## config.mk

```make
export PLATFORM = asap7
export DESIGN_NAME = axis_pkt_arbiter
export DESIGN_NICKNAME = d
export VERILOG_FILES = /design/src/rtl/axis_pkt_arbiter.sv
export SDC_FILE = /design/constraint.sdc
export NUM_CORES = 1
export LEC_CHECK = 0
export ABC_CLOCK_PERIOD_IN_PS = 320
export BUFFER_PORTS_ARGS = -buffer_cell BUFx2_ASAP7_75t_R
export CORE_MARGIN = 1.2
export CORE_UTILIZATION = 44
export CORNER = BC
export DETAILED_ROUTE_END_ITERATION = 8
export HOLD_SLACK_MARGIN = 2.0
export PLACE_DENSITY = 0.9
export SLEW_MARGIN = 0
export SYNTH_ARGS = -nofsm -noshare
export SYNTH_HDL_FRONTEND = slang
export SYNTH_SLANG_ARGS = --single-unit
export TNS_END_PERCENT = 30
```

## constraint.sdc

```tcl
# times in ps, capacitances in fF
create_clock -name aclk -period 320 [get_ports aclk]
set_input_delay 16 -clock aclk [delete_from_list [all_inputs] [get_ports aclk]]
set_output_delay 16 -clock aclk [all_outputs]
set_load 1 [all_outputs]
```

## src/rtl/axis_pkt_arbiter.sv

```systemverilog
// axis_pkt_arbiter
// Round-robin, packet-granular arbiter sharing one AXI-Stream FIFO write
// port among NUM_SRC requesters. A grant is held from the first beat of a
// packet until its tlast beat is accepted, so packets never interleave.
//
// Optional build macro: AXIS_PKT_ARB_PKT_CNT_EN
//   adds pkt_count (packets forwarded, wrapping) and beat_count (beats of
//   the current packet, saturating). Without it neither port exists.
//
// state | meaning
// ------+--------------------------------------------------------------
// IDLE  | no owner; round-robin pick among requesters, one bubble cycle
// XFER  | granted source streams to the FIFO until its tlast is accepted

module axis_pkt_arbiter #(
    parameter int NUM_SRC = 4,
    parameter int DATA_W  = 64,
    parameter int IDX_W   = 2
) (
    input  logic                        aclk,
    input  logic                        areset,
    input  logic [NUM_SRC-1:0]          s_axis_tvalid,
    output logic [NUM_SRC-1:0]          s_axis_tready,
    input  logic [NUM_SRC*DATA_W-1:0]   s_axis_tdata,
    input  logic [NUM_SRC*DATA_W/8-1:0] s_axis_tkeep,
    input  logic [NUM_SRC-1:0]          s_axis_tlast,
    output logic                        m_axis_tvalid,
    input  logic                        m_axis_tready,
    output logic [DATA_W-1:0]           m_axis_tdata,
    output logic [DATA_W/8-1:0]         m_axis_tkeep,
    output logic                        m_axis_tlast,
    output logic [NUM_SRC-1:0]          grant,
`ifdef AXIS_PKT_ARB_PKT_CNT_EN
    output logic [15:0]                 pkt_count,
    output logic [15:0]                 beat_count,
`endif
    output logic                        busy
);

    localparam int KEEP_W = DATA_W / 8;

    typedef enum logic {
        ST_IDLE = 1'b0,
        ST_XFER = 1'b1
    } state_t;

    state_t             state;
    state_t             state_nxt;

    logic [IDX_W-1:0]   grant_idx;
    logic [IDX_W-1:0]   last_idx;
    logic [IDX_W-1:0]   pick_idx;
    logic [IDX_W-1:0]   cand_idx;
    logic               pick_vld;
    logic               beat_ok;
    logic               last_ok;
    logic               grant_take;

    logic [DATA_W-1:0]  src_data [NUM_SRC];
    logic [KEEP_W-1:0]  src_keep [NUM_SRC];

    // Unpack the flattened source buses into per-source lanes.
    always_comb begin
        for (int i = 0; i < NUM_SRC; i++) begin
            src_data[i] = s_axis_tdata[i*DATA_W +: DATA_W];
            src_keep[i] = s_axis_tkeep[i*KEEP_W +: KEEP_W];
        end
    end

    // Round-robin pick: walk downward from the farthest candidate so the
    // final assignment is the first requester after last_idx.
    always_comb begin
        pick_vld = 1'b0;
        pick_idx = '0;
        cand_idx = '0;
        for (int k = NUM_SRC; k >= 1; k--) begin
            cand_idx = IDX_W'((int'(last_idx) + k) % NUM_SRC);
            if (s_axis_tvalid[cand_idx]) begin
                pick_vld = 1'b1;
                pick_idx = cand_idx;
            end
        end
    end

    assign grant_take = (state == ST_IDLE) && pick_vld;
    assign beat_ok    = m_axis_tvalid && m_axis_tready;
    assign last_ok    = beat_ok && m_axis_tlast;

    // State register.
    always_ff @(posedge aclk or posedge areset) begin
        if (areset) begin
            state <= ST_IDLE;
        end else begin
            state <= state_nxt;
        end
    end

    // Next-state: leave IDLE on any request, leave XFER on accepted tlast.
    always_comb begin
        state_nxt = state;
        case (state)
            ST_IDLE: if (pick_vld) state_nxt = ST_XFER;
            ST_XFER: if (last_ok)  state_nxt = ST_IDLE;
            default: state_nxt = ST_IDLE;
        endcase
    end

    // Outputs: in XFER the granted source is wired straight through.
    always_comb begin
        m_axis_tvalid = 1'b0;
        m_axis_tdata  = '0;
        m_axis_tkeep  = '0;
        m_axis_tlast  = 1'b0;
        s_axis_tready = '0;
        if (state == ST_XFER) begin
            m_axis_tvalid            = s_axis_tvalid[grant_idx];
            m_axis_tdata             = src_data[grant_idx];
            m_axis_tkeep             = src_keep[grant_idx];
            m_axis_tlast             = s_axis_tlast[grant_idx];
            s_axis_tready[grant_idx] = m_axis_tready;
        end
    end

    // Ownership registers: capture the pick, release and remember on tlast.
    always_ff @(posedge aclk or posedge areset) begin
        if (areset) begin
            grant_idx <= '0;
            last_idx  <= IDX_W'(NUM_SRC - 1);
            grant     <= '0;
            busy      <= 1'b0;
        end else if (grant_take) begin
            grant_idx <= pick_idx;
            grant     <= NUM_SRC'(1) << pick_idx;
            busy      <= 1'b1;
        end else if ((state == ST_XFER) && last_ok) begin
            last_idx  <= grant_idx;
            grant     <= '0;
            busy      <= 1'b0;
        end
    end

`ifdef AXIS_PKT_ARB_PKT_CNT_EN
    // Packet counter wraps; beat counter restarts per packet and saturates.
    always_ff @(posedge aclk or posedge areset) begin
        if (areset) begin
            pkt_count  <= '0;
            beat_count <= '0;
        end else begin
            if (last_ok) begin
                pkt_count <= pkt_count + 16'd1;
            end
            if (grant_take) begin
                beat_count <= '0;
            end else if (beat_ok && (beat_count != 16'hFFFF)) begin
                beat_count <= beat_count + 16'd1;
            end
        end
    end
`endif

endmodule

```

**Yosys cells after proc, flatten, opt, wreduce, memory -nomap -nowiden**

Index checks and enable logic that the tools add are counted.

- Add/sub/neg operators: 4
- Magnitude comparators: 7
- Shift operators: 1
- Mux-type cells: 40
- Bitwise operators: 4
- Reduce and logical (&&, ||, !) cells: 7

Operators by type and width:

| cell | number |
|---|---|
| 64-bit two-way mux | 3 |
| 64-bit binary-select mux with 2-bit select | 1 |
| 8-bit two-way mux | 3 |
| 1-bit two-way mux | 17 |
| 8-bit binary-select mux with 2-bit select | 1 |
| 2-bit by 3-bit less-than comparator with 1-bit output, second input constant | 5 |
| 1-bit binary-select mux with 2-bit select | 6 |
| 4-bit two-way mux | 3 |
| 2-bit two-way mux | 4 |
| 1-bit logical AND | 5 |
| 2-bit by 1-bit adder with 2-bit output, second input constant | 2 |
| 2-bit adder, second input constant | 2 |
| 4-bit bitwise AND | 1 |
| 1-bit by 2-bit << shifter with 4-bit output, first input constant | 1 |
| 3-bit greater-or-equal comparator, second input constant | 1 |
| 2-bit NOT with 3-bit output | 1 |
| 1-bit demux with 2-bit select | 1 |
| 2-bit by 1-bit greater-or-equal comparator with 1-bit output, second input constant | 1 |
| 1-bit NOT | 2 |
| 1-bit case mux with 2 select lines | 1 |
| 2-bit AND reduction | 1 |
| 2-bit nonzero test | 1 |

- Register bits after elaboration: 10
- Output and inout bits: 83
- Logic and storage cells: 68

**Logic depth before layout (Yosys ltp)**

Gate-level depths: netlist of run 1.

- Word-level depth: 10
- Depth in mapped cells: 6
- Depth with buffers taken out: 5

**Worst setup path before layout of run 1**

Ideal clock, no wire load.

- Kind: register -> output
- Start: reg grant_idx[1]
- End: out m_axis_tdata[0]
- Arrival time: 169.6 ps
- Data required time: 304.0 ps
- Path slack: 134.4 ps
- Cell stages (with the launch flop): 7
- Buffers on the path: 3
- Path through: DFFASRHQNx1 BUFx2 BUFx2 BUFx2 AND2x2 AO21x1 OA211x2

- Longest elaborated chain between the ends: 5

RTL lines:

| item | RTL line | RTL |
|---|---|---|
| from (decl) | 50 | `logic [IDX_W-1:0] grant_idx;` |
| from (signal assigned) | 132 | `grant_idx <= pick_idx;` |
| 2-bit NOT with 3-bit output (implied by the code) | 117 | `m_axis_tdata = src_data[grant_idx];` |
| 64-bit binary-select mux with 2-bit select | 117 |  |
| 64-bit two-way mux (implied by the code) (2 in a row) | 117 |  |
| 64-bit two-way mux | 115 | `if (state == ST_XFER) begin` |
| to (decl) | 29 | `output logic [DATA_W-1:0] m_axis_tdata,` |

Every way passes these cells. The select of a mux whose other input is x is not followed.

**Worst setup path in the final report of run 1**

- Start: reg grant_idx[1]
- End: out m_axis_tdata[12]

Same word-level chain as after synthesis.

==> impl_results.md, run 1 <==
- Pre-CTS WS: 85.6 ps
- Post-route ant nets: 0
- Pre-Repair DR Iteration Count: 4
- First-pass GRT wire length: 3.37 mm
- Switch share: 39.1%
- Pwr Density: 24800 nW/um^2
- Internal: 1230 uW
- Share of power burned in combinational logic: just over 90%
- Layout Cells excl Fill: 996
- Setup-failing EPs final: 0
- Setup TNS: 0 ps
- Final slew viol count: 0
- Count leader, synth: AO21x1
- Root Buffer: BUFx4
- Hold-fix buffers, CTS: 1
- Post-DP Area: between 80 and 90 um^2
- Sequential area share after synthesis: about 7.1%
- Gr busiest metal: M2
- Ports: 382
- Clk sinks: 10
- Final WL: about 2.3 mm
- Commonest cells post-synth: AO21x1 (152), AND2x2 (146), OA211x2 (76)
- Post-CTS sizing: 0
- Crit path largest cell delay: 52 ps
- Final period util: 87.6%
- H-tree Lvls: 1
- GRT Total Usage: 14.6%
- Worst r2r src: grant_idx[1]
- Placement Rows: 40
- Hold slack: 4.85 ps
- DIE WIDTH: between 10 and 15 um
- Placed Instances: 991
- Antenna cells: 0
- Pin count of the biggest net entering global routing: 86
- Core box area: ~120 um^2
- Mapped cell area: approximately 53 um^2
- Top cells by area, synth: AO21x1 (25%), AND2x2 (24%), OA211x2 (17%), OR2x2 (12%), BUFx2 (7.8%)
- WL/cell: between 2 and 2.5 um
- Vias: 6892
- TritonCTS Buffers: 3
- Critical path launch point type: register
- Worst flop-to-flop path endpoint: grant[1]
- IO Port Bufs: 381
- Achievable Freq: approximately 3.6 GHz
- Fin Clk Skew: 1.33 ps
- Worst-case clock buffer depth: 2
- Top cell type's share of synthesized area: between 20% and 30%
- Setup CP Type: register to primary output
- Synth area leader: AO21x1
- Clk network pwr share: approximately 2.6%
- DP Wirelength: 1.96 mm
- CTS tree: built
- Max VDD drop: 12.0 mV
- Clock slew at reported path FFs: 11 ps
- Slowest CP cell: DFFASRHQNx1
- Starting Density: 45.1%
- Fin. Hold Viols: 0
- Post-synthesis async set-or-reset flop share: 100%
- Remaining DRCs: 0
- Worst setup margin: 39.5 ps
- R2R setup slack: 89 ps
- Status: complete, no violations
- CP Capture Type: primary output
- M2 GRT Util: 29.3%
- Synth warn: 1
- Seq pwr share: 5.0%
- R2R cell count: 6
- Slew @ Worst Pin: 99.0 ps
- Vias in the first global route: 6286
- Critical path, cell by cell: BUFx6f > BUFx3 > AND2x2 > AO21x1 > OR2x2 > OA211x2 > BUFx2
- Finished Cell Area: 81.7 um^2
- P&R area growth vs syn: 52.9%
- M4 Resource Use GR: 7.96%
- DIE AREA: 180 um^2
- Data arrival time of the critical path: roughly 260 ps
- DR vias/cell: 6.92
- Unrepaired setup endpoints after global routing: no
- Number of max-cap violations: 0
- Clk Latency, worst-skew pair: 35 ps
- Nets: 1216
- GR Layer Usage M3: 26.7%
- Syn avg cell area: around 0.095 um^2
- Class of the worst hold path: input pin to asynchronous set/reset pin
- Grt ovf: 0
- Seq cells post-synth: 10
- Ys flop type: DFFASRHQNx1
- Starting DRC count in detailed routing: 172
- Post-CTS setup buffer count: 0
- Psw: 793 uW
- Critical path data required time: ~300 ps
- Slew headroom: 69.1%
- Pleak: about 0.055 uW
- Distinct cells, synth: 18
- Synthesized instance count: 565
- Ratio of cells with drive above 1 in the final layout: 76.5%
- Crit-path max FO: 85
- Die Ht: 13.4 um
- Final worst path period need: around 280 ps
- Routability cong.: 0.568
==> final cells by class <==
class,count,area (um^2)
tap,80,2.33
tie,10,0.437
clock buffer,4,0.481
fill,664,36.7
multi-input combinational,478,44.5
timing repair buffer,396,29.3
inverter,18,0.831
sequential,10,3.79
==> per-layer routing <==
layer  vias to the layer above  routed length [um]
M7                           -                   0
M6                           0                   0
M5                           0                 279
M4                         238                 467
M3                         740                 959
M2                        3262                 633
M1                        2652                   -
==> through the flow <==
| stage | utilization, % | power, uW |
|---|---|---|
| 5_1_grt | 69.0 | 2100 |
| 3_5_place_dp | 68.5 | 1970 |
| 4_1_cts | 69.0 | 2020 |
| 2_1_floorplan | - | 1530 |
| 6_report | 69.0 | 2030 |
| 3_3_place_gp | 68.5 | 1960 |
==> sequential cells by signal, indices dropped and copies added (netlist names) <==
name       cells
grant          4
grant_idx      2
busy           1
state          1
last_idx       2
==> cells in the final DEF (no fill, tap or decap) <==
master	synthesis	final
TIEHIx1	1	10
AND4x1	3	3
AND2x2	146	146
AOI21x1	1	1
NAND2x1	7	7
INVx3	0	1
BUFx3	0	10
BUFx2	57	382
OA211x2	76	76
DFFASRHQNx1	10	10
OR3x1	4	4
BUFx4	0	3
AO32x1	6	6
INVx1	18	16
OR4x1	2	2
NOR3x1	2	2
INVx2	0	1
OR2x2	73	73
BUFx8	0	1
OA21x2	4	4
BUFx6f	1	4
NOR2x1	2	2
AO21x1	152	152
==> power by group through the flow <==
stage	clock, uW	sequential (uW)	combinational, uW
global route	54.4	102	1950
global placement	0	101	1860
floorplan	0	88.6	1440
detailed placement	0	102	1870
CTS	52.5	101	1870
finish	52.6	100	1870
==> how the worst max path moves through the flow <==
stage,startpoint,to,slack [ps],cells past startpoint
floorplan,grant_idx[1],m_axis_tdata[0],134,6
global placement,grant_idx[1],m_axis_tdata[11],89,7
detailed placement,grant_idx[1],m_axis_tdata[21],86,7
CTS,grant_idx[1],m_axis_tdata[21],48,7
global route,grant_idx[1],m_axis_tdata[9],40,7
finish,grant_idx[1],m_axis_tdata[12],40,7
==> logic make-up after synthesis <==
family                 Yosys count  share of synthesized area [%]
DFF                             10                           7.09
other                            1                         0.0819
AOI/OAI and AO/OA              239                           43.8
and+or+nand+nor                239                           39.5
buffers and inverters           76                           9.52
==> critical path: cells and delay by family (launching register included) <==
kind            cells  cell delay (ps)
compound gates      2               40
buf+inv             3               83
flops               1               52
simple gates        2               35
Power figures use the tool's default switching activity.
==> run 2, diff against run 1 <==
Settings changed: RECOVER_POWER set to 25, SLEW_MARGIN 0 to unset.
==> run 2 against run 1 <==
Effect of this change: clock power is essentially flat; fmax is 2.1% lower; sequential power about the same; critical path type unchanged; power grew 0.24%; highest routed layer unchanged; first-iteration DRC count is the same; combinational power about the same.
==> impl_results.md, run 2 (synthesis gave the netlist of run 1 again) <==
- Data arrival time of the critical path: 270 ps (+6 ps)
- Area of the multi-input gates: 44.5 um^2 (unchanged)
- Starting DRC count in detailed routing: 172 (unchanged)
- Status: complete, no violations
- Grt ovf: 0 (unchanged)
- Remaining DRCs: 0 (unchanged)
- Crit-path max FO: 66 (-22%)
- Number of max-cap violations: 0 (unchanged)
- TritonCTS Buffers: 3 (unchanged)
- Final period util: 89.5% (+1.8 points)
- DR vias/cell: 6.92 (about the same)
- CTS tree: built
- First-pass GRT wire length: 3.37 mm (unchanged)
- Setup CP Type: register to primary output
- WL/cell: 2.35 um (about the same)
- H-tree Lvls: 1 (unchanged)
- DIE WIDTH: 13.4 um (unchanged)
- Starting Density: 45.1% (unchanged)
- Slew headroom: 46.8% (-22 points)
- DP Wirelength: 1.96 mm (unchanged)
- Worst r2r src: grant_idx[1]
- Achievable Freq: 3.49 GHz (-2.1%)
- Worst-case clock buffer depth: 2 (unchanged)
- Routability cong.: 0.568 (unchanged)
- Final worst path period need: 286 ps (+5.90 ps)
- Die Ht: 13.4 um (unchanged)
- Vias: 6894 (+0.029%)
- Biggest registers after layout: grant x4, grant_idx x2, last_idx x2
- Critical path data required time: 304 ps (about the same)
- Post-CTS sizing: 0 (unchanged)
- Largest register FFs: 4 (unchanged)
- Final slew viol count: 0 (unchanged)
- Unrepaired setup endpoints after global routing: no
- Core box area: 118 um^2 (unchanged)
- Post-route ant nets: 0 (unchanged)
- Hold slack: 4.84 ps (-0.0172 ps)
- Crit path launch: grant_idx[0]
- Fin Clk Skew: 1.33 ps (+0.00451 ps)
- Max VDD drop: 12.1 mV (+0.72%)
- Nets: 1216 (unchanged)
- IO Port Bufs: 381 (unchanged)
- Fillers: 664 (unchanged)
- GRT Total Usage: 14.6% (unchanged)
- Root Buffer: BUFx4
- Class of the worst hold path: input pin to asynchronous set/reset pin
- Clk Latency, worst-skew pair: 35 ps (about the same)
- Setup-failing EPs final: 0 (unchanged)
- Critical path launch point type: register
- Commonest non-fill, non-tap cell in the layout: BUFx2
- CP Capture Type: primary output
- Commonest non-fill, non-tap cells in the layout: BUFx2 (384), AO21x1 (152), AND2x2 (146)
- Pin count of the biggest net entering global routing: 86 (unchanged)
- Ports: 382 (unchanged)
- Register area: 3.79 um^2 (unchanged)
- Antenna cells: 0 (unchanged)
- P&R area growth vs syn: 52.7%
- Clk sinks: 10 (unchanged)
- Placement Rows: 40 (unchanged)
- Biggest register: grant
- Fin. Hold Viols: 0 (unchanged)
- Slew @ Worst Pin: 170 ps (+71.3 ps)
- Vias in the first global route: 6286 (unchanged)
- Pwr Density: 24900 nW/um^2 (+0.37%)
- Ratio of cells with drive above 1 in the final layout: 76.4% (-0.11 points)
- Final WL: 2.34 mm (about the same)
- Pre-Repair DR Iteration Count: 4 (unchanged)
- Setup TNS: 0 ps (unchanged)
- DIE AREA: 180 um^2 (unchanged)
- Clock slew at reported path FFs: 11 ps (about the same)
- Pleak: 0.0551 uW (-0.24%)
[run 2: changes by cell type in the layout (fill, tap and decap cells not counted)]
cell	delta
INVx1	+1
BUFx2	+2
BUFx6f	-1
INVx2	-1
BUFx3	-1
[run 2: layer usage]
| layer | wire [um] | track usage (%) | vias to the layer above |
|---|---|---|---|
| M7 | 0 | 0 | - |
| M4 | 466 | 7.96 | 238 |
| M1 | - | - | 2652 |
| M5 | 279 | 8.32 | 0 |
| M6 | 0 | 0 | 0 |
| M3 | 959 | 26.7 | 737 |
| M2 | 634 | 29.3 | 3267 |
[run 2: what timing repair did]
| item | in CTS | in global routing |
|---|---|---|
| hold buffers | 1 | 0 |
| setup buffers | 0 | 0 |
| endpoints found under the hold margin | 10 | 0 |
[run 2: final cells by class]
class,instances,share of cell area [%]
clock buffer,4,0.590
inverter,18,1.00
multi-input combinational,478,54.6
sequential,10,4.65
tap,80,2.86
tie,10,0.536
timing repair buffer,396,35.8
[run 2: where the power goes]
group / internal [uW] / total (uW) / switching (uW) / leakage [uW]
registers: 75.8 / 99.2 / 23.4 / 0.00116
logic: 1130 / 1880 / 752 / 0.0536
clock network: 36.2 / 52.6 / 16.4 / 0.000381
[run 2: worst max-delay path: stages, from the launching register on]
cell and delay (ps):
DFFASRHQNx1 67, BUFx2 75, OR2x2 34, OA211x2 26, BUFx2 16
[run 2: final timing paths]
check                                   end  cells after the start  slack (ps)
setup / recovery           m_axis_tdata[63]                      4          34
hold / removal                     grant[1]                      3           5
setup reg to reg                   grant[1]                      6          89
hold reg to reg                        busy                      2          50
max in group asynchronous       last_idx[0]                      3         282
min in group aclk                  grant[2]                      4          14
[run 2: stage by stage]
| step | util (%) | total power, uW | instance area (um^2) | instances | worst slack (ps) |
|---|---|---|---|---|---|
| 2_1_floorplan | - | 1530 | 53.8 | 574 | 134 |
| 3_3_place_gp | 68.5 | 1960 | 81.1 | 991 | 88.7 |
| 3_5_place_dp | 68.5 | 1970 | 81.1 | 991 | 85.6 |
| 5_1_grt | 68.9 | 2110 | 81.6 | 996 | 24.6 |
| 4_1_cts | 69.0 | 2020 | 81.7 | 996 | 48.3 |
| 6_report | 68.9 | 2030 | 81.6 | 996 | 33.6 |
==> run 3, diff against run 2 <==
Settings changed: CELL_PAD_IN_SITES_DETAIL_PLACEMENT set to 1, CELL_PAD_IN_SITES_GLOBAL_PLACEMENT set to 2, CORE_UTILIZATION 44 to 21, PLACE_DENSITY 0.9 to unset, PLACE_DENSITY_LB_ADDON set to 0.1.
==> run 3 against run 2 <==
Effect of this change: combinational power hardly changed; fmax shrank 1.2%; clock power rose by 1%; first-iteration DRC count fell by 45%; clock-buffer cell count unchanged; cell area grew 1.3%; core utilization fell by 36 points; clock skew shrank 0.28 ps; final cell count grew 2.9%; non-clock buffer count fell by 7; critical path type unchanged; highest routed layer unchanged.
==> impl_results.md, run 3 (synthesis gave the netlist of run 1 again) <==
- Data arrival time of the critical path: 274 ps (+3 ps)
- Post-CTS setup buffer count: 0 (unchanged)
- Starting DRC count in detailed routing: 94 (-45%)
- CP Capture Type: primary output
- Post-DP Area: 81.9 um^2 (+0.90%)
- Slowest CP cell: DFFASRHQNx1
- CTS tree: built
- Remaining DRCs: 0 (unchanged)
- Largest register FFs: 4 (unchanged)
- Unrepaired setup endpoints after global routing: no
- Clock slew at reported path FFs: 12 ps (about the same)
- R2R cell count: 6 (unchanged)
- Slew @ Worst Pin: 174 ps (+3.87 ps)
- M2 wire length: 874 um (+38%)
- R2R setup slack: 92 ps (+3 ps)
- Routability cong.: 0.550 (-3.3%)
- TritonCTS Buffers: 3 (unchanged)
- Starting Density: 21.5% (-24 points)
- Setup CP Type: register to primary output
- Psw: 797 uW (+0.65%)
- IO Port Bufs: 381 (unchanged)
- Grt ovf: 0 (unchanged)
- Achievable Freq: 3.45 GHz (-1.2%)
- Placement Rows: 58 (+45%)
- Biggest registers after layout: grant x4, grant_idx x2, last_idx x2
- Final slew viol count: 0 (unchanged)
- WP buf/inv: 2 (unchanged)
- Layout Cells excl Fill: 1025 (+2.9%)
- WL/cell: 2.56 um (+9.0%)
- Number of max-cap violations: 0 (unchanged)
- Core box area: 249 um^2 (+110%)
- Max Used Layer: M5
- Pwr Total: 2040 uW (+0.35%)
- Ports: 382 (unchanged)
- Worst flop-to-flop path endpoint: grant[3]
- Antenna cells: 0 (unchanged)
- WL M4: 340 um (-27%)
- Fillers: 1765 (+170%)
- Worst r2r src: grant_idx[1]
- Finished Cell Area: 82.7 um^2 (+1.3%)
- First-pass GRT wire length: 3.82 mm (+13%)
- Critical path, cell by cell: BUFx6f > OR2x2 > OA211x2 > BUFx2
- Clk network pwr share: 2.6% (about the same)
- Status: complete, no violations
- Worst-case clock buffer depth: 2 (unchanged)
- Fin. Hold Viols: 0 (unchanged)
- Crit path largest cell delay: 76 ps (about the same)
- Final WL: 2.63 mm (+12%)
- Nets: 1209 (-0.58%)
- Biggest register: grant
- Commonest non-fill, non-tap cells in the layout: BUFx2 (382), AO21x1 (152), AND2x2 (142)
- Switch share: 39.1% (+0.12 points)
- DP Wirelength: 2.18 mm (+11%)
- Pre-Repair DR Iteration Count: 3 (-1)
- DIE AREA: 337 um^2 (+87%)
- Vias in the first global route: 6637 (+5.6%)
- DR vias/cell: 6.59 (-4.8%)
- Clk Latency, worst-skew pair: 35 ps (about the same)
- Slew headroom: 45.6% (-1.2 points)
- Fin Clk Skew: 1.05 ps (-0.279 ps)
- Setup TNS: 0 ps (unchanged)
- Crit path max-delay family: flip-flops
- P&R area growth vs syn: 54.7%
- Clk sinks: 10 (unchanged)
- M3 WL: 1.03 mm (+7.1%)
- Placed Instances: 1020 (+2.9%)
- Class of the worst hold path: input pin to asynchronous set/reset pin
- Pleak: 0.0555 uW (+0.76%)
- Pin count of the biggest net entering global routing: 156 (+81%)
- Seq pwr share: 5.0% (about the same)
- Post-route ant nets: 0 (unchanged)
- Setup-failing EPs final: 0 (unchanged)
- DIE WIDTH: 18.4 um (+37%)
- GRT Total Usage: 8.88% (-5.7 points)
- Final worst path period need: 290 ps (+3.41 ps)
- Commonest non-fill, non-tap cell in the layout: BUFx2
- Die Ht: 18.4 um (+37%)
- Root Buffer: BUFx4
- Crit-path max FO: 63 (-4.5%)
- Critical path launch point type: register
- Pwr Density: 24700 nW/um^2 (-0.95%)
- Final period util: 90.6% (+1.1 points)
- Vias: 6757 (-2.0%)
- Max VDD drop: 5.83 mV (-52%)
- Internal: 1240 uW (+0.16%)
- Ratio of cells with drive above 1 in the final layout: 76.3% (about the same)
- Critical path data required time: 304 ps (about the same)
- H-tree Lvls: 1 (unchanged)
- Share of power burned in combinational logic: 92.4% (about the same)
## run 3: cell count changes in the layout (fill, tap and decap cells not counted), sizes merged
| cell | change |
|---|---|
| BUF | -7 |
## run 3: worst max path at each step
stage / start / endpoint / depth (start not counted)
3_3_place_gp: grant_idx[0] / m_axis_tdata[48] / 4
3_5_place_dp: grant_idx[0] / m_axis_tdata[10] / 4
6_report: grant_idx[0] / m_axis_tdata[31] / 4
4_1_cts: grant_idx[0] / m_axis_tdata[10] / 4
2_1_floorplan: grant_idx[1] / m_axis_tdata[0] / 6
5_1_grt: grant_idx[0] / m_axis_tdata[31] / 4
## run 3: worst min-delay path, stage by stage
cell	delay, ps
BUFx2	10
BUFx2	12
INVx1	27
## run 3: area by class of cell
| cell class | instances | area [um^2] | share of cell area [%] |
|---|---|---|---|
| timing repair buffer | 389 | 29.0 | 35.1 |
| inverter | 18 | 0.831 | 1.01 |
| tie | 10 | 0.437 | 0.529 |
| multi-input combinational | 478 | 44.7 | 54.1 |
| tap | 116 | 3.38 | 4.09 |
| sequential | 10 | 3.79 | 4.59 |
| clock buffer | 4 | 0.481 | 0.582 |
## run 3: repair_timing
action | CTS | global route
hold endpoints to repair | 8 | 0
resized for setup | 0 | 4
setup endpoints to repair | 0 | 34
hold buffers | 1 | 0
## run 3: power groups by stage
stage               clock, uW  sequential (uW)  combinational, uW
finish                   53.2              103               1880
global route             55.2              105               1990
CTS                      53.6              103               1890
detailed placement          0              104               1890
global placement            0              104               1880
floorplan                   0             88.6               1440
## run 3: metrics by stage
step | setup slack (ps) | util (%) | hold slack (ps)
after detailed placement | 82.1 | 32.9 | 31.2
after floorplan | 134 | - | 15.0
final | 30.2 | 33.2 | 5.27
after CTS | 43.3 | 33.2 | 5.88
after global routing | 19.1 | 33.2 | 6.08
after global placement | 88.8 | 32.9 | 31.2
## run 3: routing by layer
| metal | track usage (%) | vias to the layer above |
|---|---|---|
| M3 | 15.4 | 558 |
| M2 | 16.8 | 3300 |
| M6 | 0 | 0 |
| M1 | - | 2638 |
| M4 | 5.03 | 261 |
| M5 | 7.09 | 0 |
| M7 | 0 | - |
